**src/rtl/io_pkg.sv**
```systemverilog
// ---------------------------------------------------------------------------
// io_pkg
// Shared constants for the board input block: how many slide switches and
// push buttons exist, where their words sit in the LSU input region, and the
// default debounce length (10 ms at a 50 MHz clock).
// No ports; imported by io_input_debouncer.
// ---------------------------------------------------------------------------
package io_pkg;

    localparam int unsigned NUM_SW                  = 18;
    localparam int unsigned NUM_KEY                 = 4;

    localparam logic [7:0]  IO_SW_OFFSET            = 8'h00;
    localparam logic [7:0]  IO_BTN_OFFSET           = 8'h10;

    localparam int unsigned DEFAULT_DEBOUNCE_CYCLES = 500000;

endpackage

```
**src/rtl/debounce_cell.sv**
```systemverilog
// ---------------------------------------------------------------------------
// debounce_cell
// One-bit debouncer: a 2-flop synchronizer, a stability counter and the
// accepted (debounced) level. A new level is accepted only after the
// synchronized input has differed from the current level for
// DEBOUNCE_CYCLES consecutive cycles; any shorter excursion is forgotten.
//
// Parameters:
//   DEBOUNCE_CYCLES - consecutive differing cycles needed to accept (>= 2)
//   RESET_VAL       - value held by the synchronizer flops during reset
//   INVERT          - invert after synchronization (active-low inputs)
// Ports:
//   i_clk    - rising-edge clock
//   i_rst_n  - asynchronous active-low reset
//   i_raw    - asynchronous raw input level
//   o_level  - debounced level (registered)
//   o_rise   - high in the cycle whose clock edge moves o_level from 0 to 1
// ---------------------------------------------------------------------------
module debounce_cell #(
    parameter int unsigned DEBOUNCE_CYCLES = 4,
    parameter logic        RESET_VAL       = 1'b0,
    parameter logic        INVERT          = 1'b0
) (
    input  logic i_clk,
    input  logic i_rst_n,
    input  logic i_raw,
    output logic o_level,
    output logic o_rise
);

    localparam int unsigned      CNT_W   = $clog2(DEBOUNCE_CYCLES);
    localparam logic [CNT_W-1:0] CNT_MAX = CNT_W'(DEBOUNCE_CYCLES - 1);

    logic             sync1_q, sync1_d;
    logic             sync2_q, sync2_d;
    logic [CNT_W-1:0] cnt_q, cnt_d;
    logic             level_q, level_d;
    logic             synced;
    logic             accept;

    // The counter only runs while the synchronized input disagrees with the
    // accepted level; on the last count the level flips and the counter
    // restarts, so it can never pass CNT_MAX or wrap.
    always_comb begin
        sync1_d = i_raw;
        sync2_d = sync1_q;
        synced  = sync2_q ^ INVERT;
        accept  = 1'b0;
        cnt_d   = '0;
        level_d = level_q;
        if (synced != level_q) begin
            if (cnt_q == CNT_MAX) begin
                accept  = 1'b1;
                level_d = synced;
            end else begin
                cnt_d = cnt_q + 1'b1;
            end
        end
    end

    always_ff @(posedge i_clk or negedge i_rst_n) begin
        if (!i_rst_n) begin
            sync1_q <= RESET_VAL;
            sync2_q <= RESET_VAL;
            cnt_q   <= '0;
            level_q <= 1'b0;
        end else begin
            sync1_q <= sync1_d;
            sync2_q <= sync2_d;
            cnt_q   <= cnt_d;
            level_q <= level_d;
        end
    end

    assign o_level = level_q;
    // Announced one cycle early so the parent can register the event on the
    // same edge that the level rises.
    assign o_rise  = accept & synced;

endmodule

```
**src/rtl/io_input_debouncer.sv**
```systemverilog
// ---------------------------------------------------------------------------
// io_input_debouncer
// Debounces the 18 slide switches and 4 active-low push buttons and keeps a
// sticky press-event bit per button for software to poll and clear.
//
// Parameters:
//   DEBOUNCE_CYCLES - stable synchronized cycles needed to accept a level
// Ports:
//   i_clk        - rising-edge clock
//   i_rst_n      - asynchronous active-low reset
//   i_sw_raw     - raw switch levels, 1 = on
//   i_key_n_raw  - raw button levels, 0 = pressed
//   i_evt_clr    - per-button synchronous clear of the sticky event bits
//   o_io_sw      - {14'b0, debounced switches}   (LSU input offset 0x00)
//   o_io_btn     - {24'b0, evt[3:0], pressed[3:0]} (LSU input offset 0x10)
// ---------------------------------------------------------------------------
module io_input_debouncer
    import io_pkg::*;
#(
    parameter int unsigned DEBOUNCE_CYCLES = DEFAULT_DEBOUNCE_CYCLES
) (
    input  logic               i_clk,
    input  logic               i_rst_n,
    input  logic [NUM_SW-1:0]  i_sw_raw,
    input  logic [NUM_KEY-1:0] i_key_n_raw,
    input  logic [NUM_KEY-1:0] i_evt_clr,
    output logic [31:0]        o_io_sw,
    output logic [31:0]        o_io_btn
);

    logic [NUM_SW-1:0]  sw_level;
    logic [NUM_SW-1:0]  sw_rise;
    logic [NUM_KEY-1:0] pressed;
    logic [NUM_KEY-1:0] key_rise;
    logic [NUM_KEY-1:0] evt_q, evt_d;
    logic               unused_sw_rise;

    for (genvar gi = 0; gi < NUM_SW; gi++) begin : g_sw
        debounce_cell #(
            .DEBOUNCE_CYCLES (DEBOUNCE_CYCLES),
            .RESET_VAL       (1'b0),
            .INVERT          (1'b0)
        ) u_cell (
            .i_clk   (i_clk),
            .i_rst_n (i_rst_n),
            .i_raw   (i_sw_raw[gi]),
            .o_level (sw_level[gi]),
            .o_rise  (sw_rise[gi])
        );
    end

    // Button synchronizers reset to the released level (1) so leaving reset
    // with the buttons up never looks like a press.
    for (genvar gk = 0; gk < NUM_KEY; gk++) begin : g_key
        debounce_cell #(
            .DEBOUNCE_CYCLES (DEBOUNCE_CYCLES),
            .RESET_VAL       (1'b1),
            .INVERT          (1'b1)
        ) u_cell (
            .i_clk   (i_clk),
            .i_rst_n (i_rst_n),
            .i_raw   (i_key_n_raw[gk]),
            .o_level (pressed[gk]),
            .o_rise  (key_rise[gk])
        );
    end

    assign unused_sw_rise = ^sw_rise;

    // A press arriving on the same edge as a clear must not be lost, so the
    // set term is ORed in after the clear is applied.
    always_comb begin
        evt_d = key_rise | (evt_q & ~i_evt_clr);
    end

    always_ff @(posedge i_clk or negedge i_rst_n) begin
        if (!i_rst_n) begin
            evt_q <= '0;
        end else begin
            evt_q <= evt_d;
        end
    end

    assign o_io_sw  = {{(32 - NUM_SW){1'b0}}, sw_level};
    assign o_io_btn = {{(32 - 2 * NUM_KEY){1'b0}}, evt_q, pressed};

endmodule

```
**config.mk**
```make
export PLATFORM = asap7
export DESIGN_NAME = io_input_debouncer
export DESIGN_NICKNAME = d
export VERILOG_FILES = /design/src/rtl/io_pkg.sv /design/src/rtl/debounce_cell.sv /design/src/rtl/io_input_debouncer.sv
export SDC_FILE = /design/constraint.sdc
export NUM_CORES = 1
export LEC_CHECK = 0
export ABC_AREA = 1
export ABC_CLOCK_PERIOD_IN_PS = 670
export BUFFER_PORTS_ARGS = -buffer_cell BUFx4_ASAP7_75t_R
export CAP_MARGIN = 20
export CORE_UTILIZATION = 53
export CORNER = TC
export CTS_CLUSTER_DIAMETER = 40
export DETAILED_ROUTE_END_ITERATION = 16
export MAX_ROUTING_LAYER = M5
export PLACE_DENSITY = 0.8
export SLEW_MARGIN = 20
export SYNTH_ARGS = -nofsm -noshare
export SYNTH_HDL_FRONTEND = slang
export SYNTH_HIERARCHICAL = 1
export SYNTH_MINIMUM_KEEP_SIZE = 0
export SYNTH_SLANG_ARGS = --single-unit
```
**constraint.sdc**
```tcl
# times in ps, capacitances in fF
create_clock -name i_clk -period 670 [get_ports i_clk]
set_input_delay 33.5 -clock i_clk [delete_from_list [all_inputs] [get_ports i_clk]]
set_output_delay 33.5 -clock i_clk [all_outputs]
set_load 2 [all_outputs]
```
## Word level (Yosys, flattened, before mapping)

Index checks and enable logic that the tools add are counted.

- Logic and storage cells: 240
- Flip-flop bits (word level): 488

- Muxes and demuxes: 52
- Eq/ne operators: 44
- Reductions and logical operators: 22
- Add/subtract/negate cells: 22
- Bitwise operators: 11

Operators by type and width:

| operator | number |
|---|---|
| $mux W19 | 44 |
| $add A19 B1 Y19 const B | 22 |
| $eq A19 B19 Y1 const B | 22 |
| $reduce_and A2 Y1 | 22 |
| $ne A1 B1 Y1 | 22 |
| $mux W1 | 8 |
| $and A1 B1 Y1 | 4 |
| $and A4 B4 Y4 | 1 |
| $not A1 Y1 | 4 |
| $not A4 Y4 | 1 |
| $or A4 B4 Y4 | 1 |

## Depth between registers and ports, before layout

Gate-level depths: netlist of run 1.

- Depth after elaboration: 5
- Gate-level depth with buffers: 8
- Gate-level depth less buffers: 8

## Modules after synthesis

Netlist of run 1, hierarchy kept.

Modules (own cells, without submodules):

| module | area each (um^2) | seq. area each (um^2) | cells an instance | times used |
|---|---|---|---|---|
| debounce_cell at g_sw[0].u_cell ... | 20.004 | 8.340 | 147 | 18 |
| debounce_cell at g_key[0].u_cell ... | 20.660 | 8.340 | 155 | 4 |
| io_input_debouncer | 5.249 | 1.516 | 56 | 1 |

## Worst setup path before layout of run 1

Ideal clock, no wire load.

- Kind: flip-flop to flip-flop
- Start point: register g_sw[0].u_cell.cnt_q[4]
- End point: register g_sw[0].u_cell.cnt_q[13]
- Data arrival time: 214.7 ps
- Setup slack: 427.8 ps
- Data required time: 642.5 ps
- Stages on the path, launching flop included: 7
- Library setup time: 27.5 ps
- Cell sequence: DFFASRHQNx1 -> NOR2x1 -> NAND2x1 -> NOR2x1 -> NAND2x1 -> OAI21x1 -> AOI21x1

- Word-level cells in the longest chain between the ends: 3

Ends and longest elaborated chain:

| item | RTL line | text |
|---|---|---|
| start, declared | debounce_cell.sv:36 | `logic [CNT_W-1:0] cnt_q, cnt_d;` |
| start signal, assigned | debounce_cell.sv:70 | `cnt_q <= cnt_d;` |
| $add A19 B1 Y19 / $eq A19 B19 Y1 (equally long branches) | debounce_cell.sv:56, debounce_cell.sv:52 |  |
| $mux W19 * | debounce_cell.sv:52 | `if (cnt_q == CNT_MAX) begin` |
| $mux W19 * | debounce_cell.sv:51 | `if (synced != level_q) begin` |
| via g_sw[0].u_cell.cnt_d[13] | debounce_cell.sv:36 |  |

Mark *: on every way through the listed nets, which the timed path passes. The rest lies on a longest branch.
A chain may end at the register's enable or synchronous reset.

## Worst setup path in the final report of run 1

- Start point: register g_sw[7].u_cell.cnt_q[4]
- End point: register g_sw[7].u_cell.cnt_q[18]

- Word-level cells in the longest chain between the ends: 3

Ends and longest elaborated chain:

| item | RTL line |
|---|---|
| start, declared | debounce_cell.sv:36 |
| start signal, assigned | debounce_cell.sv:70 |
| $add A19 B1 Y19 / $eq A19 B19 Y1 (equally long branches) | debounce_cell.sv:56, debounce_cell.sv:52 |
| $mux W19 * | debounce_cell.sv:52 |
| $mux W19 * | debounce_cell.sv:51 |
| via g_sw[7].u_cell.cnt_d[18] | debounce_cell.sv:36 |

Marks and branches as above.

==> flow_metrics.py, run 1 <==
metrics = {
    "clock_tree": {
        "cts_max_path_buffers": 3,
        "htree_num_levels": 1,
        "post-cts-setup-buffer-count": 0,
        "cts-buffers-inserted": 28,
        "clock-root-buffer": "BUFx8",
        "cts_tree": "done",
        "clock-sinks": 488,
        "clkLatencyLatePin_ps": 103,
        "ctsHoldBuffers": 125,
        "clkTransAtPathRegs_ps": 19,
    },
    "final_layout": {
        "multi_input_area_um2": 231,
        "fin_util_pct": 59.6,
        "fillCellCount": 4450,
        "seq_area_um2": 185,
        "nNetsFinal": 3977,
        "final_cell_mix": "NOR2x1 (706), NAND2x1 (540), DFFASRHQNx1 (488), TIEHIx1 (488), INVx1 (484)",
        "layout_commonest_cell": "NOR2x1",
        "drive_above_1_share_pct": 13.4,
        "antenna_cells": 0,
        "fin_area_um2": 498,
        "syn2layout_area_growth_pct": 11.6,
    },
    "placed_design": {
        "port_buffers": 53,
        "dp_hpwl_mm": 4.96,
        "placed_area_um2": 477,
        "post-place-ws_ps": 406,
        "gp_congestion": 0.626,
    },
    "run": {
        "cap_violations": 0,
    },
    "timing": {
        "rsz0062_at_grt": "no",
        "final_max_slew_viol_count": 0,
        "slew_headroom_pct": 14.4,
        "min_period_over_period_pct": 40.6,
        "setup_ws_ps": 398,
        "setup_viol": 0,
        "tightest_slew_ps": 274,
        "fin_tns_setup_ps": 0,
        "period_minus_slack_ps": 272,
        "final_hold_viol_count": 0,
        "max_freq_mhz": 3680,
        "fin_skew_ps": 12.3,
    },
    "die": {
        "die_area_um2": 962,
        "die_h_um": 31.0,
        "start_util_pct": 53.4,
        "num_io_pins": 92,
        "core_um2": 836,
        "rows": 107,
        "die_w_um": 31.0,
    },
    "setup_path": {
        "cp_max_fo": 5,
        "r2r_start": "g_sw[7].u_cell/cnt_q[4]$_DFF_PN0_",
        "slowest_stage": "DFFASRHQNx1",
        "rrSetupSlack_ps": 398,
        "path_cells": "NOR2x1 > NAND2x1 > NOR2x1 > NAND2x1 > OAI21x1 > AOI21x1",
        "max_stage_delay_ps": 70,
        "crit_type": "flop to flop",
        "reg2reg_depth": 6,
        "worst_r2r_endpoint": "g_sw[7].u_cell/cnt_q[18]$_DFF_PN0_",
        "cp-end-kind": "flop",
        "cp_data_required_time_ps": 744,
        "cp-start-kind": "flop",
        "cp.arrival_ps": 346,
    },
    "worst_hold_path": {
        "hold_path.class": "input port to async pin",
    },
    "run_status": {
        "status": "finished, final reports clean",
    },
    "pwr": {
        "ir_worst_vdd_v": 0.00307,
        "total_power_mw": 1.30,
        "p_per_area_nw_per_um2": 2600,
        "leakage_nw": 316,
    },
    "global_routing": {
        "grt.total_usage_pct": 11.2,
        "grt.overflow.total": 0,
        "grt_pass1_wl_mm": 11.7,
        "grt_max_degree": 117,
        "first_global_vias": 25900,
    },
    "route": {
        "drt_iter0_markers": 484,
        "vias": 26900,
        "drc": 0,
        "drt_wl_total_mm": 6.74,
        "wl_per_cell_um": 1.59,
        "viasPerCell": 6.33,
        "drt_pre_antenna_iters": 4,
        "drtAntennaViolNets": 0,
    },
    "yosys": {
        "syn_avg_cell_area_um2": 0.135,
        "syn_area_um2": 446,
        "syn_inst": 3304,
        "yosys_warnings": 54,
    },
}
## worst max-delay path by stage
stage | startpoint | to | slack, ps | cells past startpoint
5_1_grt | g_sw[3].u_cell/cnt_q[4]$_DFF_PN0_ | g_sw[3].u_cell/cnt_q[13]$_DFF_PN0_ | 384 | 6
4_1_cts | g_sw[7].u_cell/cnt_q[4]$_DFF_PN0_ | g_sw[7].u_cell/cnt_q[18]$_DFF_PN0_ | 398 | 6
3_3_place_gp | g_sw[3].u_cell/cnt_q[4]$_DFF_PN0_ | g_sw[3].u_cell/cnt_q[13]$_DFF_PN0_ | 407 | 6
6_report | g_sw[7].u_cell/cnt_q[4]$_DFF_PN0_ | g_sw[7].u_cell/cnt_q[18]$_DFF_PN0_ | 398 | 6
2_1_floorplan | g_sw[0].u_cell/cnt_q[4]$_DFF_PN0_ | g_sw[0].u_cell/cnt_q[13]$_DFF_PN0_ | 428 | 6
3_5_place_dp | g_sw[3].u_cell/cnt_q[4]$_DFF_PN0_ | g_sw[3].u_cell/cnt_q[18]$_DFF_PN0_ | 406 | 6
## state kept, by name, summed over array words and instances (netlist names)
| signal | flops |
|---|---|
| g_sw.u_cell/o_level | 18 |
| g_sw.u_cell/sync1_q | 18 |
| g_key.u_cell/o_level | 4 |
| g_key.u_cell/sync2_q | 4 |
| g_key.u_cell/sync1_q | 4 |
| evt_q | 4 |
| g_sw.u_cell/sync2_q | 18 |
| g_key.u_cell/cnt_q | 76 |
| g_sw.u_cell/cnt_q | 342 |
## final cells by class
type	instances	area share, %
clock inverters	7	0.179
multi-input cells	2214	46.5
flip-flops and latches	488	37.1
inverters	506	4.61
tie cells	526	4.62
repair buffers	185	3.12
clock buffers	45	2.27
well taps	268	1.57
## stage by stage
| stage | std cells | hold WS [ps] |
|---|---|---|
| after floorplan | 3806 | 6.83 |
| after global placement | 4062 | 45.4 |
| after detailed placement | 4062 | 46.0 |
| after CTS | 4239 | 0.554 |
| after global routing | 4239 | 1.43 |
| final | 4239 | 2.53 |
## critical path, delay by kind of cell (launching register included)
| family | cells | cell delay (ps) |
|---|---|---|
| DFF | 1 | 70 |
| AOI/OAI and AO/OA | 2 | 29 |
| and+or+nand+nor | 4 | 143 |
## power breakdown
group,internal (mW),switching [mW],leakage (nW),total (mW)
combinational,0.0308,0.0764,227,0.107
clock,0.357,0.308,18.2,0.664
sequential,0.512,0.0132,71.2,0.525
## routing by layer
| layer | vias up | track usage [%] | wire [um] |
|---|---|---|---|
| M1 | 10800 | - | - |
| M4 | 104 | 1.12 | 391 |
| M7 | - | - | 0 |
| M2 | 15100 | 20.6 | 2680 |
| M6 | 0 | - | 0 |
| M3 | 839 | 18.8 | 3550 |
| M5 | 0 | 1.16 | 112 |
(Power assumes the default switching activity.)
==> run 2: changes to the inputs <==
--- a/config.mk
+++ b/config.mk
@@ -5,8 +5,8 @@
 export SDC_FILE = /design/constraint.sdc
 export NUM_CORES = 1
 export LEC_CHECK = 0
-export ABC_AREA = 1
-export ABC_CLOCK_PERIOD_IN_PS = 670
+export ABC_AREA = 0
+export ABC_CLOCK_PERIOD_IN_PS = 224
 export BUFFER_PORTS_ARGS = -buffer_cell BUFx4_ASAP7_75t_R
 export CAP_MARGIN = 20
 export CORE_UTILIZATION = 53
@@ -14,7 +14,7 @@
 export CTS_CLUSTER_DIAMETER = 40
 export DETAILED_ROUTE_END_ITERATION = 16
 export MAX_ROUTING_LAYER = M5
-export PLACE_DENSITY = 0.8
+export PLACE_DENSITY = 0.83
 export SLEW_MARGIN = 20
 export SYNTH_ARGS = -nofsm -noshare
 export SYNTH_HDL_FRONTEND = slang
==> constraint.sdc (replaced) <==
# times in ps, capacitances in fF
create_clock -name i_clk -period 224 [get_ports i_clk]
set_input_delay 11.2 -clock i_clk [delete_from_list [all_inputs] [get_ports i_clk]]
set_output_delay 11.2 -clock i_clk [all_outputs]
set_load 2 [all_outputs]
==> run 2 against run 1 <==
Effect of this change: the flow now finishes with violations (setup timing); critical path type unchanged; first-iteration DRC count up 2.7%; die area fell by 21%; critical endpoint is now g_key[0].u_cell/cnt_q[15]$_DFF_PN0_; clock power rose to 2.8 times the previous value.
==> flow_metrics.py, run 2 <==
metrics = {
    "clock_tree": {
        "clock-sinks": 488,
        "cts_max_path_buffers": 3,
        "clkTransAtPathRegs_ps": 17,
        "cts_tree": "done",
        "clkLatencyLatePin_ps": 100,
        "cts-buffers-inserted": 27,
        "clock-root-buffer": "BUFx8",
        "htree_num_levels": 1,
    },
    "timing": {
        "final_hold_viol_count": 0,
        "tightest_slew_ps": 127,
        "setup_ws_ps": -48.5,
        "rsz0062_at_grt": "yes",
        "fin_tns_setup_ps": -10106,
        "period_minus_slack_ps": 272,
        "min_period_over_period_pct": 122,
        "final_max_slew_viol_count": 0,
        "slew_headroom_pct": 60.3,
        "setup_viol": 346,
        "max_freq_mhz": 3670,
        "fin_skew_ps": 11.0,
    },
    "setup_path": {
        "cp_top_family": "simple AND/OR/NAND/NOR gates",
        "cp-end-kind": "flop",
        "rrSetupSlack_ps": -48,
        "crit_type": "flop to flop",
        "cp.arrival_ps": 362,
        "cp_max_fo": 7,
        "crit_buf_inv": 0,
        "max_stage_delay_ps": 67,
        "path_cells": "OR5x1 > OR5x1 > OA21x2 > OA211x2",
        "cp-start-kind": "flop",
        "cp_data_required_time_ps": 313,
        "cp_common_cell": "OR5x1",
        "slowest_stage": "OR5x1",
    },
    "pwr": {
        "leakage_nw": 416,
        "p_per_area_nw_per_um2": 8290,
        "ir_worst_vdd_v": 0.00577,
    },
    "final_layout": {
        "multi_input_area_um2": 149,
        "drive_above_1_share_pct": 40.7,
        "reg_top3": "g_sw.u_cell/cnt_q x342, g_key.u_cell/cnt_q x76",
        "fin_area_um2": 465,
        "seq_area_um2": 185,
        "stdcell_count": 3767,
        "layout_commonest_cell": "BUFx3",
        "final_cell_mix": "BUFx3 (680), DFFASRHQNx1 (488), TIEHIx1 (488), AND3x1 (210), NAND2x1 (182)",
        "nNetsFinal": 3541,
        "syn2layout_area_growth_pct": 33.8,
        "fin_util_pct": 71.7,
        "largest_register_ffs": 342,
        "fillCellCount": 2822,
        "antenna_cells": 0,
        "top_register": "g_sw.u_cell/cnt_q",
    },
    "route": {
        "drt_iter0_markers": 497,
        "drt_wl_total_mm": 6.66,
        "route.m3.wl_mm": 3.69,
        "vias": 25800,
        "drc": 0,
        "viasPerCell": 6.85,
        "wl_per_cell_um": 1.77,
        "drtAntennaViolNets": 0,
        "m4_length_um": 527,
        "drt_pre_antenna_iters": 4,
        "wl_m2_mm": 2.34,
    },
    "global_routing": {
        "grt_pass1_wl_mm": 11.1,
        "grt.total_usage_pct": 13.4,
        "grt.overflow.total": 0,
        "first_global_vias": 24500,
        "grt_max_degree": 57,
    },
    "die": {
        "die_w_um": 27.6,
        "start_util_pct": 53.6,
        "die_h_um": 27.6,
        "rows": 94,
        "core_um2": 648,
        "die_area_um2": 762,
        "num_io_pins": 92,
    },
    "yosys": {
        "yosys_warnings": 54,
        "syn_inst": 2162,
        "syn_avg_cell_area_um2": 0.161,
        "syn_area_um2": 347,
    },
    "placed_design": {
        "gp_congestion": 0.638,
        "dp_hpwl_mm": 4.54,
        "port_buffers": 53,
        "placed_area_um2": 425,
        "dp.cells": 3415,
    },
    "run_status": {
        "violations": "setup timing",
        "status": "complete, but fails checks",
    },
    "run": {
        "cap_violations": 0,
    },
    "worst_hold_path": {
        "hold_path.class": "input port to async pin",
    },
}
run 2: cell types whose count changed in the layout (fill, tap and decap cells not counted), sizes merged, moves of 70 or more:
cell / change
OR5: +132
AOI21: -118
NOR2: -718
AO21: -72
OR3: +118
NAND3: -124
NOR3: -70
AND3: +88
OR4: +124
BUF: +739
NAND2: -390
OA211: +70
INV: -371
run 2: area by class of cell:
cell class,instances,area share [%]
inverter,132,1.28
tap,236,1.48
multi-input combinational,1407,32.1
timing repair buffer,931,18.1
sequential,488,39.8
clock buffer,38,2.16
clock inverter,9,0.188
tie,526,4.95
run 2: path summary, 6_finish.rpt:
path	startpoint	endpoint	cells past startpoint
worst max-delay path	g_key[0].u_cell/cnt_q[0]$_DFF_PN0_	g_key[0].u_cell/cnt_q[15]$_DFF_PN0_	4
worst min-delay path	i_rst_n	g_key[1].u_cell/cnt_q[17]$_DFF_PN0_	6
worst max register to register	g_key[0].u_cell/cnt_q[0]$_DFF_PN0_	g_key[0].u_cell/cnt_q[15]$_DFF_PN0_	4
worst min register to register	g_sw[0].u_cell/sync1_q$_DFF_PN0_	g_sw[0].u_cell/sync2_q$_DFF_PN0_	1
max in group asynchronous	i_rst_n	g_key[3].u_cell/sync2_q$_DFF_PN1_	7
min in group i_clk	i_sw_raw[10]	g_sw[10].u_cell/sync1_q$_DFF_PN0_	6
run 2: repair_timing:
item,CTS,global route
gates cloned,1,0
hold buffers,141,1
endpoints found under the setup margin,356,379
hold endpoints to repair,514,1
pin swaps,216,107
setup buffers,104,70
run 2: tightest hold or removal path: stages:
cell	delay, ps
BUFx2	13
BUFx2	15
BUFx2	17
BUFx12	20
BUFx2	17
BUFx8	40
run 2: power by group:
part,total (mW),switching (mW),leakage [nW],internal [mW]
logic,0.431,0.234,328,0.197
registers,1.56,0.0289,71.2,1.54
clock network,1.86,0.900,16.6,0.957
run 2: metrics by stage:
step                hold WS [ps]  setup WS (ps)  power (mW)
floorplan                  -15.5          -56.4        1.82
global placement            22.0          -52.3        1.94
detailed placement          21.6          -55.9        1.94
CTS                       0.0618          -47.1        3.84
global route              -0.939          -56.0        3.97
finish                      3.64          -48.5        3.85
run 2: per-layer routing:
| layer | track usage [%] | share of wire, % | up-vias |
|---|---|---|---|
| M7 | - | 0 | - |
| M6 | - | 0 | 0 |
| M5 | 1.26 | 1.5 | 0 |
| M4 | 1.07 | 7.9 | 105 |
| M3 | 23.7 | 55 | 1490 |
| M2 | 23.8 | 35 | 14400 |
| M1 | - | - | 9766 |
==> run 3: changes to the inputs <==
--- a/config.mk
+++ b/config.mk
@@ -6,12 +6,12 @@
 export NUM_CORES = 1
 export LEC_CHECK = 0
 export ABC_AREA = 0
-export ABC_CLOCK_PERIOD_IN_PS = 224
+export ABC_CLOCK_PERIOD_IN_PS = 230
 export BUFFER_PORTS_ARGS = -buffer_cell BUFx4_ASAP7_75t_R
 export CAP_MARGIN = 20
 export CORE_UTILIZATION = 53
 export CORNER = TC
-export CTS_CLUSTER_DIAMETER = 40
+export CTS_CLUSTER_DIAMETER = 30
 export DETAILED_ROUTE_END_ITERATION = 16
 export MAX_ROUTING_LAYER = M5
 export PLACE_DENSITY = 0.83
==> constraint.sdc (replaced) <==
# times in ps, capacitances in fF
create_clock -name i_clk -period 230 [get_ports i_clk]
set_input_delay 11.5 -clock i_clk [delete_from_list [all_inputs] [get_ports i_clk]]
set_output_delay 11.5 -clock i_clk [all_outputs]
set_load 2 [all_outputs]
==> run 3 against run 2 <==
Effect of this change: the run ends with hold timing, setup timing unresolved; sequential power is 3% lower; design area is 0.11% lower; utilization is 0.081 points lower; sequential share of layout area hardly changed; setup slack better by 1.5 ps; die area stayed put; register-to-register slack better by 2 ps; critical path depth is 1 higher; largest power group unchanged.
==> flow_metrics.py, run 3 (synthesized netlist as in run 2, its figures left out) <==
metrics = {
    "run_status": {
        "status": "complete, but fails checks",
        "violations": "hold timing, setup timing",
    },
    "global_routing": {
        "grt.overflow.total": 0,
        "grt.total_usage_pct": 13.6,
        "grt_pass1_wl_mm": 11.2,
        "first_global_vias": 24700,
        "grt_max_degree": 95,
    },
    "final_layout": {
        "fin_util_pct": 71.6,
        "reg_top3": "g_sw.u_cell/cnt_q x342, g_key.u_cell/cnt_q x76",
        "layout_commonest_cell": "BUFx3",
        "fillCellCount": 2782,
        "top_register": "g_sw.u_cell/cnt_q",
        "syn2layout_area_growth_pct": 33.6,
        "stdcell_count": 3764,
        "antenna_cells": 0,
        "largest_register_ffs": 342,
        "nNetsFinal": 3535,
        "final_cell_mix": "BUFx3 (671), DFFASRHQNx1 (488), TIEHIx1 (488), AND3x1 (210), NAND2x1 (180)",
        "drive_above_1_share_pct": 40.7,
    },
    "timing": {
        "setup_viol": 340,
        "period_minus_slack_ps": 277,
        "fin_tns_setup_ps": -8504,
        "final_max_slew_viol_count": 0,
        "fin_skew_ps": 11.5,
        "min_period_over_period_pct": 120,
        "tightest_slew_ps": 165,
        "slew_headroom_pct": 48.5,
        "final_hold_viol_count": 2,
        "rsz0062_at_grt": "yes",
        "setup_ws_ps": -47.0,
        "hold_slack_ps": -4.83,
        "max_freq_mhz": 3610,
    },
    "clock_tree": {
        "cts_max_path_buffers": 3,
        "cts_tree": "done",
        "cts-buffers-inserted": 27,
        "clkLatencyLatePin_ps": 103,
        "clock-root-buffer": "BUFx8",
        "clock-sinks": 488,
        "htree_num_levels": 1,
        "clkTransAtPathRegs_ps": 21,
    },
    "route": {
        "drt_wl_total_mm": 6.80,
        "vias": 26000,
        "viasPerCell": 6.90,
        "drt_pre_antenna_iters": 6,
        "wl_per_cell_um": 1.81,
        "wl_m2_mm": 2.33,
        "drc": 0,
        "m4_length_um": 543,
        "route.m3.wl_mm": 3.80,
        "highest-signal-layer": "M5",
        "drtAntennaViolNets": 0,
        "drt_iter0_markers": 639,
    },
    "pwr": {
        "internal_power_mw": 2.59,
        "clock_power_share_pct": 48.5,
        "total_power_mw": 3.77,
        "ir_worst_vdd_v": 0.00613,
        "switching_share_pct": 31.2,
        "p_seq_share_pct": 40.5,
        "leakage_nw": 414,
        "combPwrFrac_pct": 11.1,
        "p_per_area_nw_per_um2": 8110,
        "power_switching_mw": 1.18,
    },
    "placed_design": {
        "dp.cells": 3400,
        "port_buffers": 53,
        "dp_hpwl_mm": 4.57,
        "gp_congestion": 0.635,
    },
    "die": {
        "num_io_pins": 92,
        "die_w_um": 27.6,
        "core_um2": 648,
        "start_util_pct": 53.6,
        "rows": 94,
        "die_area_um2": 762,
        "die_h_um": 27.6,
    },
    "setup_path": {
        "slowest_stage": "OR5x1",
        "path_cells": "OR5x1 > OR5x1 > NOR2x1 > AND3x1 > AO21x2",
        "cp-end-kind": "flop",
        "cp_data_required_time_ps": 312,
        "crit_buf_inv": 0,
        "max_stage_delay_ps": 68,
        "cp_common_cell": "OR5x1",
        "cp-start-kind": "flop",
        "path_depth": 5,
        "cp.arrival_ps": 359,
        "crit_type": "flop to flop",
        "reg2reg_depth": 5,
        "cp_top_family": "simple AND/OR/NAND/NOR gates",
        "cp_max_fo": 6,
    },
    "run": {
        "cap_violations": 0,
    },
    "worst_hold_path": {
        "hold_path.class": "input port to async pin",
    },
}
[run 3: changes by cell type in the layout (fill, tap and decap cells not counted), moves of 3 or more]
cell	before	now
BUFx6f	55	43
INVx5	2	7
BUFx10	6	9
AND2x4	28	23
BUFx4f	21	16
BUFx4	32	38
AND2x2	96	101
INVx3	6	9
BUFx3	680	671
BUFx2	144	149
[run 3: worst register-to-register path: cells and delay by family, from the launching register on]
| family | cells | stage delay [ps] |
|---|---|---|
| flip-flops | 1 | 63 |
| AO/OA/AOI/OAI | 1 | 18 |
| AND/OR/NAND/NOR | 4 | 175 |
[run 3: worst paths after layout]
path | start | to | slack, ps
setup / recovery | g_key[1].u_cell/cnt_q[4]$_DFF_PN0_ | evt_q[1]$_DFF_PN0_ | -47
hold / removal | i_rst_n | g_key[1].u_cell/cnt_q[11]$_DFF_PN0_ | -5
setup reg to reg | g_key[1].u_cell/cnt_q[4]$_DFF_PN0_ | evt_q[1]$_DFF_PN0_ | -47
hold reg to reg | g_sw[14].u_cell/sync1_q$_DFF_PN0_ | g_sw[14].u_cell/sync2_q$_DFF_PN0_ | 41
max in group asynchronous | i_rst_n | g_sw[9].u_cell/cnt_q[10]$_DFF_PN0_ | 75
min in group i_clk | i_key_n_raw[2] | g_key[2].u_cell/sync1_q$_DFF_PN1_ | 5
[run 3: timing repair]
| action | 4_1_cts | 5_1_grt |
|---|---|---|
| hold buffers | 149 | 0 |
| resized for setup | 40 | 50 |
| endpoints found under the hold margin | 514 | 0 |
| pin swaps | 197 | 97 |
| setup endpoints to repair | 341 | 366 |
| gates cloned | 3 | 0 |
| setup buffers | 105 | 61 |
[run 3: area by class of cell]
cell class | instances | area, um^2 | area share [%]
inverter | 132 | 5.95 | 1.28
clock buffer | 33 | 9.42 | 2.03
sequential | 488 | 185 | 39.8
timing repair buffer | 923 | 83.1 | 17.9
tie | 526 | 23.0 | 4.96
clock inverter | 17 | 1.60 | 0.345
tap | 236 | 6.88 | 1.48
multi-input combinational | 1409 | 149 | 32.2
[run 3: power groups by stage]
stage	combinational [mW]	sequential, mW	clock (mW)
detailed placement	0.333	1.56	0
CTS	0.396	1.52	1.84
floorplan	0.195	1.57	0
finish	0.417	1.52	1.83
global placement	0.327	1.56	0
global route	0.440	1.52	1.91
[run 3: per-layer routing]
layer / track usage (%) / vias up
M7: - / -
M6: - / 0
M5: 1.30 / 0
M4: 1.27 / 126
M3: 24.1 / 1513
M2: 23.5 / 14600
M1: - / 9761
[run 3: through the flow]
step	hold WS (ps)	worst slack, ps	instance area [um^2]
final	-4.83	-47.0	464
after global routing	1.10	-51.2	464
after CTS	0.365	-41.9	457
after detailed placement	14.8	-47.8	424
after global placement	16.3	-43.0	424
after floorplan	-15.2	-50.4	370
